==> src/rtl/complex_demux_pack_ctrl.sv <==
// complex_demux_pack_ctrl
// Sequencing controller for the complex N-to-2N demux datapath. Pairs of
// half vectors (NI/2 complex elements each) arriving on a ready/valid stream
// are placed into the low and then the high half of a registered full vector
// (NI elements), which is presented on a ready/valid output.
//
// Ports:
//   clk         in   rising-edge clock
//   rst_n       in   asynchronous active-low reset
//   clr         in   synchronous clear, discards any partial or held vector
//   in_valid    in   half vector valid
//   in_ready    out  half vector can be accepted (combinational on out_ready)
//   in_data     in   half vector, ELEMENT_WIDTH*NI/2 bits
//   in_last     in   half vector closes a group (flushes a lone low half)
//   sel         out  demux select: 0 = low half next, 1 = high half next
//   out_valid   out  full vector valid
//   out_ready   in   consumer accepts the full vector
//   out_data    out  registered full vector, low half in the low bits
//   out_partial out  out_data holds a low half only, high half is zero
//   vec_count   out  completed output handshakes, wraps modulo 2^CNT_WIDTH
module complex_demux_pack_ctrl #(
  parameter int NI            = 8,
  parameter int ELEMENT_WIDTH = 64,
  parameter int CNT_WIDTH     = 16
) (
  input  logic                            clk,
  input  logic                            rst_n,
  input  logic                            clr,
  input  logic                            in_valid,
  output logic                            in_ready,
  input  logic [ELEMENT_WIDTH*NI/2-1:0]   in_data,
  input  logic                            in_last,
  output logic                            sel,
  output logic                            out_valid,
  input  logic                            out_ready,
  output logic [ELEMENT_WIDTH*NI-1:0]     out_data,
  output logic                            out_partial,
  output logic [CNT_WIDTH-1:0]            vec_count
);

  localparam int HW = ELEMENT_WIDTH * NI / 2;
  localparam int FW = 2 * HW;

  typedef enum logic [1:0] {
    ST_EMPTY = 2'd0,
    ST_HALF  = 2'd1,
    ST_FULL  = 2'd2
  } state_t;

  state_t                 r_state;
  logic                   r_out_valid;
  logic                   r_sel;
  logic                   r_partial;
  logic [FW-1:0]          r_data;
  logic [CNT_WIDTH-1:0]   r_vec_count;

  logic                   w_in_ready;
  logic                   w_accept;
  logic                   w_out_hs;
  state_t                 w_low_state;
  state_t                 w_nxt_state;
  logic                   w_nxt_partial;
  logic [FW-1:0]          w_nxt_data;

  // A presented vector blocks the input unless it is leaving this same cycle.
  assign w_in_ready = ~r_out_valid | out_ready;
  assign w_accept   = in_valid & w_in_ready;
  assign w_out_hs   = r_out_valid & out_ready;

  // A lone low half tagged last is flushed straight out as a partial vector.
  assign w_low_state = in_last ? ST_FULL : ST_HALF;

  // Next-state and next-vector selection; clr overrides everything.
  always_comb begin
    w_nxt_state   = r_state;
    w_nxt_partial = r_partial;
    w_nxt_data    = r_data;
    if (clr) begin
      w_nxt_state   = ST_EMPTY;
      w_nxt_partial = 1'b0;
      w_nxt_data    = {FW{1'b0}};
    end else begin
      case (r_state)
        ST_EMPTY: begin
          if (w_accept) begin
            w_nxt_state   = w_low_state;
            w_nxt_partial = in_last;
            w_nxt_data    = {{HW{1'b0}}, in_data};
          end else begin
            w_nxt_state   = r_state;
          end
        end
        ST_HALF: begin
          // in_last is irrelevant here: the pair is complete either way.
          if (w_accept) begin
            w_nxt_state   = ST_FULL;
            w_nxt_partial = 1'b0;
            w_nxt_data    = {in_data, r_data[HW-1:0]};
          end else begin
            w_nxt_state   = r_state;
          end
        end
        ST_FULL: begin
          if (w_out_hs) begin
            if (w_accept) begin
              w_nxt_state   = w_low_state;
              w_nxt_partial = in_last;
              w_nxt_data    = {{HW{1'b0}}, in_data};
            end else begin
              w_nxt_state   = ST_EMPTY;
            end
          end else begin
            w_nxt_state   = r_state;
          end
        end
        default: begin
          w_nxt_state   = ST_EMPTY;
          w_nxt_partial = 1'b0;
          w_nxt_data    = {FW{1'b0}};
        end
      endcase
    end
  end

  // State, registered status flags, vector storage and handshake counter.
  always_ff @(posedge clk or negedge rst_n) begin
    if (!rst_n) begin
      r_state     <= ST_EMPTY;
      r_out_valid <= 1'b0;
      r_sel       <= 1'b0;
      r_partial   <= 1'b0;
      r_data      <= {FW{1'b0}};
      r_vec_count <= {CNT_WIDTH{1'b0}};
    end else begin
      r_state     <= w_nxt_state;
      r_out_valid <= (w_nxt_state == ST_FULL);
      r_sel       <= (w_nxt_state == ST_HALF);
      r_partial   <= w_nxt_partial;
      r_data      <= w_nxt_data;
      // A handshake completing in a clr cycle still counts.
      if (w_out_hs) begin
        r_vec_count <= r_vec_count + CNT_WIDTH'(1);
      end else begin
        r_vec_count <= r_vec_count;
      end
    end
  end

  assign in_ready    = w_in_ready;
  assign sel         = r_sel;
  assign out_valid   = r_out_valid;
  assign out_partial = r_partial;
  assign out_data    = r_data;
  assign vec_count   = r_vec_count;

endmodule
==> config.mk <==
export PLATFORM = ihp-sg13g2
export DESIGN_NAME = complex_demux_pack_ctrl
export DESIGN_NICKNAME = d
export VERILOG_FILES = /design/src/rtl/complex_demux_pack_ctrl.sv
export SDC_FILE = /design/constraint.sdc
export NUM_CORES = 1
export LEC_CHECK = 0
export ABC_AREA = 0
export BUFFER_PORTS_ARGS = -buffer_cell sg13g2_buf_1
export CAP_MARGIN = 20
export CORE_MARGIN = 20
export CORE_UTILIZATION = 55
export DETAILED_ROUTE_END_ITERATION = 6
export PLACE_DENSITY = 0.88
export RECOVER_POWER = 25
export SLEW_MARGIN = 5
export SYNTH_ARGS = -nofsm -noshare
export SYNTH_HDL_FRONTEND = slang
export SYNTH_SLANG_ARGS = --single-unit
==> constraint.sdc <==
create_clock -name clk -period 2.1 [get_ports clk]
set_input_delay 0.525 -clock clk [delete_from_list [all_inputs] [get_ports clk]]
set_output_delay 0.525 -clock clk [all_outputs]
set_load 0.01 [all_outputs]
# Word-level counts from Yosys, hierarchy flattened
# Cells that the tools add are included.
[op_classes]
n_reduce_logical = 3
mux = 17
bitwise = 4
n_eq_ne = 7
n_addsub = 1
[ops]
columns = ["op", "n"]
rows = [
  ["two-way mux 512 bit", 4],
  ["one-hot mux 512 bit (3 select lines)", 1],
  ["adder 16 x 1 -> 16 bit, second input constant", 1],
  ["two-way mux 2 bit", 6],
  ["!= test 3 bit, second input constant", 2],
  ["one-hot mux 2 bit (3 select lines)", 1],
  ["equality test 2 x 1 -> 1 bit, second input constant", 2],
  ["equality test 2 bit, second input constant", 2],
  ["two-way mux 1 bit", 4],
  ["AND reduction 2 bit", 2],
  ["one-hot mux 1 bit (3 select lines)", 1],
  ["AND 1 bit", 2],
  ["zero test 2 bit", 1],
  ["!= test 2 bit, second input constant", 1],
  ["NOT 1 bit", 1],
  ["OR 1 bit", 1],
]
[word_totals]
regBits = 533
inputBits = 262
wordCells = 39

# Logic depth before layout (Yosys ltp)
# Gate-level depths: netlist (run 1).
[logic_depth]
word_depth = 8
depth_mapped = 9

# Worst setup path before layout (run 1)
# OpenSTA, ideal clock, no wires.
[synth_path]
kind = "input to output"
from = "input out_ready"
to = "output in_ready"
t_required_ns = 1.575
cell_stages = 6
setup_slack_ns = 0.605
arrival_time_ns = 0.970
path_cell_list = "buf_16 nor2b_2 inv_1 buf_8 buf_8 buf_4"
[synth_via]
elab_chain_cells = 1
[synth_rtl]
columns = ["element", "line", "text"]
rows = [
  ["start, declared", "35", "input logic out_ready,"],
  ["OR 1 bit", "66", "assign w_in_ready = ~r_out_valid | out_ready;"],
  ["end, declared", "30", "output logic in_ready,"],
]
# No other way between the ends.

# Worst setup path in the final report (run 1)
[layout_path]
from = "register r_out_valid (netlist: out_valid)"
to = "register r_data[477] (netlist: out_data[477])"
[layout_via]
elab_chain_cells = 7
[layout_rtl]
columns = ["element", "line", "text"]
rows = [
  ["start, declared", "51", "logic r_out_valid;"],
  ["start signal, assigned", "136", "r_out_valid <= (w_nxt_state == ST_FULL);"],
  ["NOT 1 bit", "66", ""],
  ["OR 1 bit", "66", ""],
  ["AND 1 bit", "67", "assign w_accept = in_valid & w_in_ready;"],
  ["two-way mux 512 bit (2 in series)", "n/a", ""],
  ["one-hot mux 512 bit (3 select lines)", "n/a", ""],
  ["two-way mux 512 bit", "n/a", ""],
  ["end signal, assigned", "132", "r_data <= {FW{1'b0}};"],
  ["end signal, assigned", "139", "r_data <= w_nxt_data;"],
  ["end, declared", "54", "logic [FW-1:0] r_data;"],
]
# Several ways; a longest one is shown, not always the timed one. The select of a mux whose other input is x is not followed.
# A chain may end at the register's enable or synchronous reset.

==> results.ini, run 1 <==
[yosys]
synth_nets = 3197
synth.distinct_cells = 22
yosysMostFrequentCell = dfrbpq_1
syn_area_mm2 = 0.0484
syn_area_per_cell_um2 = 16.5
synth_xor_area_share_pct = 0.480
synthFlopType = dfrbpq_1
synthMuxAreaShare_pct = 0
synth_comb_area_leader = compound AO/OA/AOI/OAI gates
yosysTopAreaCellShare_pct = 53.8
synth-simple-area-share_pct = 14.0
synth_top_cell_by_area = dfrbpq_1
ys_top_cells_by_area = dfrbpq_1 (54%), nand3_1 (9.8%), o21ai_1 (9.7%)
yosysSeqAreaShare_pct = 53.8
ys_ff_latch = 531
yosysWarnings = 1
synthTopCellsByCount = dfrbpq_1 (531), nand3_1 (521), o21ai_1 (515), nand2_1 (262)
netlist_instances = 2935
synth_compound_area_share_pct = 21.3

[worst_setup_path]
path_buf_inv = 5
cpMostUsedCell = buf_1
max_stage_delay_ns = 0.26
startpoint_type = flip-flop
cp_max_fo = 8
path_class = flip-flop to flip-flop
slowest_stage = dfrbpq_1
end_kind = flip-flop
arrival_ns = 2.08
cp_cell_sequence = nor2b_2 > nor2b_1 > buf_16 > buf_8 > buf_4 > buf_1 > buf_1 > nand3_1 > o21ai_1
required_ns = 2.30
cp_top_family = buffers and inverters

[power_and_ir_drop]
vdd_drop_max_mv = 9.54
power_density_mw_per_mm2 = 449
leakage_nw = 2120
power.total_mw = 26.8

[global_route]
antenna_found_initial = 0
grt_overflow = 0
grt_max_degree = 17
grt_pass1_vias = 26400
grt_usage_pct = 16.2
grt_pass1_wl_um = 211000

[die]
tap_cells = 0
ios = 794
die_w_um = 337
rows = 77
dieArea_mm2 = 0.113
coreArea_mm2 = 0.0862
initial_core_util_pct = 56.1
die-height_um = 337

[clock_network]
insertion_delay_ns = 0.34
cts_tree = built
cts-root-buf = buf_16
cts_made_buffers = 84
path_clk_slew_ns = 0.03
cts_resized = 0
holdBufCountCts = 0
htree_levels = 4
clock_sinks = 531
post-cts-setup-buffer-count = 0
clockBufferDepth = 3

[sta]
rsz0062_at_grt = no
period_needed_ns = 1.88
fmax_mhz = 533
maxSlewHeadroom_pct = 86.0
setup_viol = 0
drv_fanout = 1
tns_ns = 0
period_share_pct = 89.4
finalMaxSlewViolations = 0
tightestPinTransition_ns = 0.350
hold_violations = 0
fin_skew_ns = 0.00983

[placement]
io_buffers = 793
gp_congestion = 0.614
dpl.hpwl_um = 112000
placed_area_mm2 = 0.0552

[run_status]
status = finished, violations left
violations = fanout limit

[detailed_routing]
viasPerCell = 6.84
dr.pass1.iters = 6
wl_per_cell_um = 35.5
metal3_length_um = 59900
drc = 0
first_iter_violations = 2919
metal4_length_um = 16200
vias = 28200
wl_um = 146000
antenna_left = 0
wl_metal2_um = 69800

[cells_and_area]
layout-drive-gt1-share_pct = 3.69
fin_area_mm2 = 0.0596
fill_cells = 3647
multi_input_area_mm2 = 0.0173
num_antenna_cells = 0
regArea_mm2 = 0.0260
final_nets = 4372
syn_to_final_growth_pct = 23.3

[worst_hold_path]
worstHoldPathType = flip-flop to flip-flop

[flow_run]
maxCapViolCount = 0

-- layout by cell type (no fill, tap or decap), drive strengths merged --
| cell type | netlist | final |
|---|---|---|
| a21oi | 260 | 260 |
| inv | 261 | 261 |
| nor4 | 1 | 1 |
| dfrbpq | 531 | 531 |
| nand4 | 4 | 4 |
| nand3 | 521 | 521 |
| nor3 | 2 | 2 |
| o21ai | 515 | 515 |
| buf | 299 | 1486 |
| nor2b | 3 | 3 |
| nand2 | 262 | 262 |
| nor2 | 4 | 4 |
| xnor2 | 13 | 13 |
| a21o | 256 | 256 |
| xor2 | 3 | 3 |
-- worst paths after layout --
path / slack (ns) / start / endpoint / depth (start not counted)
max: 0.22 / out_valid / out_data[477] / 9
min reg2reg: 0.29 / vec_count[15] / vec_count[15] / 1
max reg2reg: 0.22 / out_valid / out_data[477] / 9
min: 0.29 / vec_count[15] / vec_count[15] / 1
min in group asynchronous: 0.83 / rst_n / out_data[441] / 3
max in group asynchronous: 0.51 / rst_n / out_data[370] / 5
-- logic make-up after synthesis --
family,count (synthesis)
xor+xnor,16
compound gates,1031
simple gates,797
flops,531
buf+inv,560
-- worst register-to-register path, stage delays in order, from the launching register on --
cell and delay, ns:
dfrbpq_1 0.26, nor2b_2 0.24, nor2b_1 0.26, buf_16 0.14, buf_8 0.10, buf_4 0.10
buf_1 0.17, buf_1 0.22, nand3_1 0.19, o21ai_1 0.07
-- layer usage --
layer | global-route usage (%) | vias up | share of wire, %
Metal2 | 41.0 | 13400 | 48
Metal1 | - | 12800 | -
Metal3 | 23.4 | 1893 | 41
Metal5 | 0.0545 | - | 0.27
Metal4 | 2.47 | 48 | 11
-- flip-flops by register name, summed over array words and instances, names as in the netlist --
name         count
vec_count       16
r_state          1
out_partial      1
out_valid        1
out_data       512
-- through the flow --
stage               hold WS (ns)  setup WS [ns]  utilization (%)  cells
floorplan                  0.285          0.605                -   2935
finish                     0.290          0.223             69.1   4122
global route               0.294         0.0977             69.1   4122
detailed placement         0.287          0.165             64.1   4024
CTS                        0.284          0.231             69.3   4122
global placement           0.269          0.260             64.1   4020
-- power by group --
| part | switching (mW) | internal, mW | total, mW |
|---|---|---|---|
| combinational | 1.42 | 0.750 | 2.17 |
| sequential | 0.250 | 14.3 | 14.5 |
| clock | 3.27 | 6.77 | 10.0 |
-- cell type report --
class,count,share of cell area [%]
inverter,261,2.39
sequential,531,43.6
multi-input combinational,1844,29.0
timing repair buffer,1388,17.5
clock buffer,98,7.46
No activity file was read; power rests on OpenSTA's default activity.
==> run 2, diff against run 1 <==
--- a/config.mk
+++ b/config.mk
@@ -9,9 +9,9 @@
 export BUFFER_PORTS_ARGS = -buffer_cell sg13g2_buf_1
 export CAP_MARGIN = 20
 export CORE_MARGIN = 20
-export CORE_UTILIZATION = 55
+export CORE_UTILIZATION = 58
 export DETAILED_ROUTE_END_ITERATION = 6
-export PLACE_DENSITY = 0.88
+export PLACE_DENSITY = 0.92
 export RECOVER_POWER = 25
 export SLEW_MARGIN = 5
 export SYNTH_ARGS = -nofsm -noshare
==> run 2 against run 1 <==
The run still ends with fanout limit unresolved; clock skew up 0.0024 ns; sequential power about the same; setup slack better by 0.043 ns; via count up 4.8%; wire length up 5.9%; worst hold slack better by 0.0047 ns; power up 0.34%; flip-flop and latch count unchanged; maximum frequency up 2.3%; register-to-register slack better by 0.04 ns; global-route usage up 1.7 points; critical path type unchanged; critical endpoint is now out_data[225]; largest power group unchanged.
==> results.ini, run 2 (synthesis results as in run 1) <==
[cells_and_area]
final_cell_mix = buf_1 (1310), dfrbpq_1 (531), nand3_1 (521)
final_nets = 4352
final_common_cell = buf_1
layout-drive-gt1-share_pct = 3.90
largest_reg_flops = 512
fill_cells = 3099
syn_to_final_growth_pct = 22.8
num_antenna_cells = 0

[sta]
finalMaxSlewViolations = 0
fmax_mhz = 545
hold_violations = 0
setup_viol = 0
period_share_pct = 87.3
tightestPinTransition_ns = 0.383
fin_skew_ns = 0.0123
period_needed_ns = 1.83
rsz0062_at_grt = no
whs_ns = 0.294
maxSlewHeadroom_pct = 84.7
tns_ns = 0
drv_fanout = 1

[worst_setup_path]
r2r_start = out_valid
max_stage_delay_ns = 0.30
arrival_ns = 2.02
required_ns = 2.28
path_buf_inv = 4
startpoint_type = flip-flop
ff2ff_path_depth = 8
cp_cell_sequence = nor2b_2 > buf_2 > buf_1 > buf_1 > buf_1 > o21ai_1 > a21o_1 > a21oi_1
cp_max_fo = 8
worst-path-stages = 8
path_class = flip-flop to flip-flop
slowest_stage = dfrbpq_1
worstSetupStartpoint = out_valid
end_kind = flip-flop
cp_top_family = buffers and inverters
cpMostUsedCell = buf_1

[global_route]
grt_pass1_wl_um = 223000
grt_usage_pct = 18.0
grt_overflow = 0
grt_pass1_vias = 27200
grt_max_degree = 17
antenna_found_initial = 0

[clock_network]
clockBufferDepth = 3
insertion_delay_ns = 0.33
holdBufCountCts = 0
cts_tree = built
cts_made_buffers = 84
path_clk_slew_ns = 0.03
cts-root-buf = buf_16
clock_sinks = 531
htree_levels = 4
post-cts-setup-buffer-count = 0
cts_resized = 0

[die]
dieArea_mm2 = 0.108
coreArea_mm2 = 0.0818
tap_cells = 0
rows = 75
ios = 794
die-height_um = 329
die_w_um = 329
initial_core_util_pct = 59.1

[placement]
dpl.hpwl_um = 112000
gp_congestion = 0.614
io_buffers = 793

[power_and_ir_drop]
power.total_mw = 26.8
vdd_drop_max_mv = 23.7
power_density_mw_per_mm2 = 452
leakage_nw = 1900

[detailed_routing]
vias = 29600
viasPerCell = 7.20
drc = 0
wl_per_cell_um = 37.7
first_iter_violations = 3320
antenna_left = 0
wl_um = 155000
dr.pass1.iters = 5

[flow_run]
maxCapViolCount = 0

[run_status]
violations = fanout limit
status = finished, violations left

[worst_hold_path]
hold_path_depth = 2
worstHoldStart = out_data[407]
worstHoldPathType = flip-flop to flip-flop

-- run 2: metal layers --
layer   wire length, um  track usage [%]  share of wire [%]  vias up
Metal1                -                -                  -    12800
Metal2            71400             45.6                 46    13900
Metal3            61000             24.7                 39     2782
Metal4            21900             4.12                 14       79
Metal5              513                0               0.33        -
-- run 2: layout make-up --
type                       instances  area, um2  area share, %
clock buffer                      98       4450           7.49
multi-input combinational       1844      17300           29.1
sequential                       531      26000           43.8
inverter                         261       1420           2.40
timing repair buffer            1368      10200           17.2
-- run 2: path summary, 6_finish.rpt --
check	to	slack (ns)
setup / recovery	out_data[225]	0.27
hold / removal	out_data[407]	0.29
setup reg to reg	out_data[225]	0.27
hold reg to reg	out_data[407]	0.29
max in group asynchronous	out_data[327]	0.33
min in group asynchronous	out_data[328]	0.68
-- run 2: power breakdown --
part           switching, mW  internal, mW
registers              0.271          14.3
logic                   1.45         0.741
clock network           3.32          6.77
total                   5.05          21.8
-- run 2: tightest hold or removal path, cell delays in order (launching register included) --
cell and delay (ns):
dfrbpq_1 0.17, inv_1 0.04, o21ai_1 0.05
-- run 2: through the flow --
step	worst slack, ns	std cells	cell area (um2)	utilization [%]
2_1_floorplan	0.605	2935	48400	-
3_3_place_gp	0.193	4003	55000	67.3
3_5_place_dp	0.104	4004	55000	67.3
4_1_cts	0.292	4102	59500	72.7
5_1_grt	0.125	4102	59400	72.6
6_report	0.266	4102	59400	72.6
==> run 3, diff against run 2 <==
--- a/config.mk
+++ b/config.mk
@@ -11,6 +11,7 @@
 export CORE_MARGIN = 20
 export CORE_UTILIZATION = 58
 export DETAILED_ROUTE_END_ITERATION = 6
+export MAX_ROUTING_LAYER = Metal4
 export PLACE_DENSITY = 0.92
 export RECOVER_POWER = 25
 export SLEW_MARGIN = 5
==> run 3 against run 2 <==
Maximum frequency increased by 0.43%; clock skew decreased by 0.0025 ns; largest power group unchanged; die area unchanged; critical path type unchanged; the flow still finishes with violations (fanout limit); register-to-register slack about the same; core utilization unchanged; critical path depth unchanged; final area unchanged; wire length increased by 0.13%; worst hold slack improved by 0.00093 ns; final cell count unchanged.
==> results.ini, run 3 (synthesis results as in run 1) <==
[run_status]
status = finished, violations left
violations = fanout limit

[placement]
placed_area_mm2 = 0.0550
io_buffers = 793
gp_congestion = 0.773
dpl.hpwl_um = 112000
dpl.cell_count = 4004

[worst_setup_path]
slowest_stage = dfrbpq_1
required_ns = 2.28
max_stage_delay_ns = 0.30
reg2reg_to = out_data[225]
path_buf_inv = 4
ff2ff_setup_slack_ns = 0.27
startpoint_type = flip-flop
cpMostUsedCell = buf_1
worst-path-stages = 8
path_class = flip-flop to flip-flop
r2r_start = out_valid
crit_path_end = out_data[225]
ff2ff_path_depth = 8
worstSetupStartpoint = out_valid
cp_top_family = buffers and inverters
arrival_ns = 2.01
cp_max_fo = 8
end_kind = flip-flop
cp_cell_sequence = nor2b_2 > buf_2 > buf_1 > buf_1 > buf_1 > o21ai_1 > a21o_1 > a21oi_1

[worst_hold_path]
worstHoldPathType = flip-flop to flip-flop
hold_path_depth = 2

[cells_and_area]
largest_reg_flops = 512
final_cell_mix = buf_1 (1310), dfrbpq_1 (531), nand3_1 (521)
fin_util_pct = 72.6
num_antenna_cells = 0
syn_to_final_growth_pct = 22.8
layout-drive-gt1-share_pct = 3.90
fin_cells = 4102
fin_area_mm2 = 0.0594
final_common_cell = buf_1
final_nets = 4352

[sta]
finalMaxSlewViolations = 0
fmax_mhz = 548
tightestPinTransition_ns = 0.386
setup_viol = 0
drv_fanout = 1
whs_ns = 0.295
rsz0062_at_grt = no
period_share_pct = 87.0
period_needed_ns = 1.83
tns_ns = 0
hold_violations = 0
fin_skew_ns = 0.00978
maxSlewHeadroom_pct = 84.6

[global_route]
grt_max_degree = 17
grt_usage_pct = 24.9
grt_overflow = 0
grt_pass1_wl_um = 225000
antenna_found_initial = 0
grt_pass1_vias = 27300

[detailed_routing]
first_iter_violations = 3433
viasPerCell = 7.24
metal3_length_um = 61800
metal4_length_um = 21300
dr.pass1.iters = 5
wl_um = 155000
wl_metal2_um = 72000
wl_per_cell_um = 37.8
antenna_left = 0
vias = 29700
drc = 0

[clock_network]
path_clk_slew_ns = 0.02
cts_tree = built
cts_resized = 0
post-cts-setup-buffer-count = 0
cts-root-buf = buf_16
clock_sinks = 531
htree_levels = 4
holdBufCountCts = 0
clockBufferDepth = 3
cts_made_buffers = 84
insertion_delay_ns = 0.33

[die]
ios = 794
rows = 75
die_w_um = 329
die-height_um = 329
initial_core_util_pct = 59.1
dieArea_mm2 = 0.108
coreArea_mm2 = 0.0818
tap_cells = 0

[power_and_ir_drop]
power_density_mw_per_mm2 = 452
vdd_drop_max_mv = 23.6
leakage_nw = 1900

[flow_run]
maxCapViolCount = 0

-- run 3: power by group --
group / internal, mW / total [mW] / switching (mW)
clock network: 6.77 / 10.1 / 3.31
logic: 0.741 / 2.20 / 1.46
registers: 14.3 / 14.6 / 0.272
-- run 3: layer usage --
| layer | track usage [%] | up-vias | share of wire (%) |
|---|---|---|---|
| Metal5 | - | - | 0 |
| Metal4 | 3.37 | 0 | 14 |
| Metal3 | 24.8 | 2774 | 40 |
| Metal2 | 46.4 | 14100 | 46 |
| Metal1 | - | 12800 | - |
-- run 3: through the flow --
stage / power (mW) / setup WS, ns
2_1_floorplan: 15.7 / 0.605
3_3_place_gp: 16.6 / 0.193
3_5_place_dp: 16.7 / 0.104
4_1_cts: 26.7 / 0.292
5_1_grt: 27.3 / 0.134
6_report: 26.8 / 0.274
-- run 3: cell type report --
| cell class | instances | area [um2] |
|---|---|---|
| flip-flops and latches | 531 | 26000 |
| inverters | 261 | 1420 |
| repair buffers | 1368 | 10200 |
| clock buffers | 98 | 4450 |
| fillers | 3099 | 22400 |
| multi-input cells | 1844 | 17300 |
-- run 3: worst min-delay path by stage --
stage	end	from	slack, ns
6_report	out_data[407]	out_data[407]	0.30
5_1_grt	out_data[266]	out_data[266]	0.31
4_1_cts	out_data[330]	out_data[330]	0.30
3_5_place_dp	vec_count[4]	vec_count[4]	0.28
3_3_place_gp	vec_count[15]	vec_count[15]	0.27
2_1_floorplan	vec_count[15]	vec_count[15]	0.29
-- run 3: worst reg2reg max path, stage by stage, from the launching register on --
cell      delay (ns)
dfrbpq_1        0.30
nor2b_2         0.21
buf_2           0.19
buf_1           0.18
buf_1           0.20
buf_1           0.23
o21ai_1         0.12
a21o_1          0.14
a21oi_1         0.11
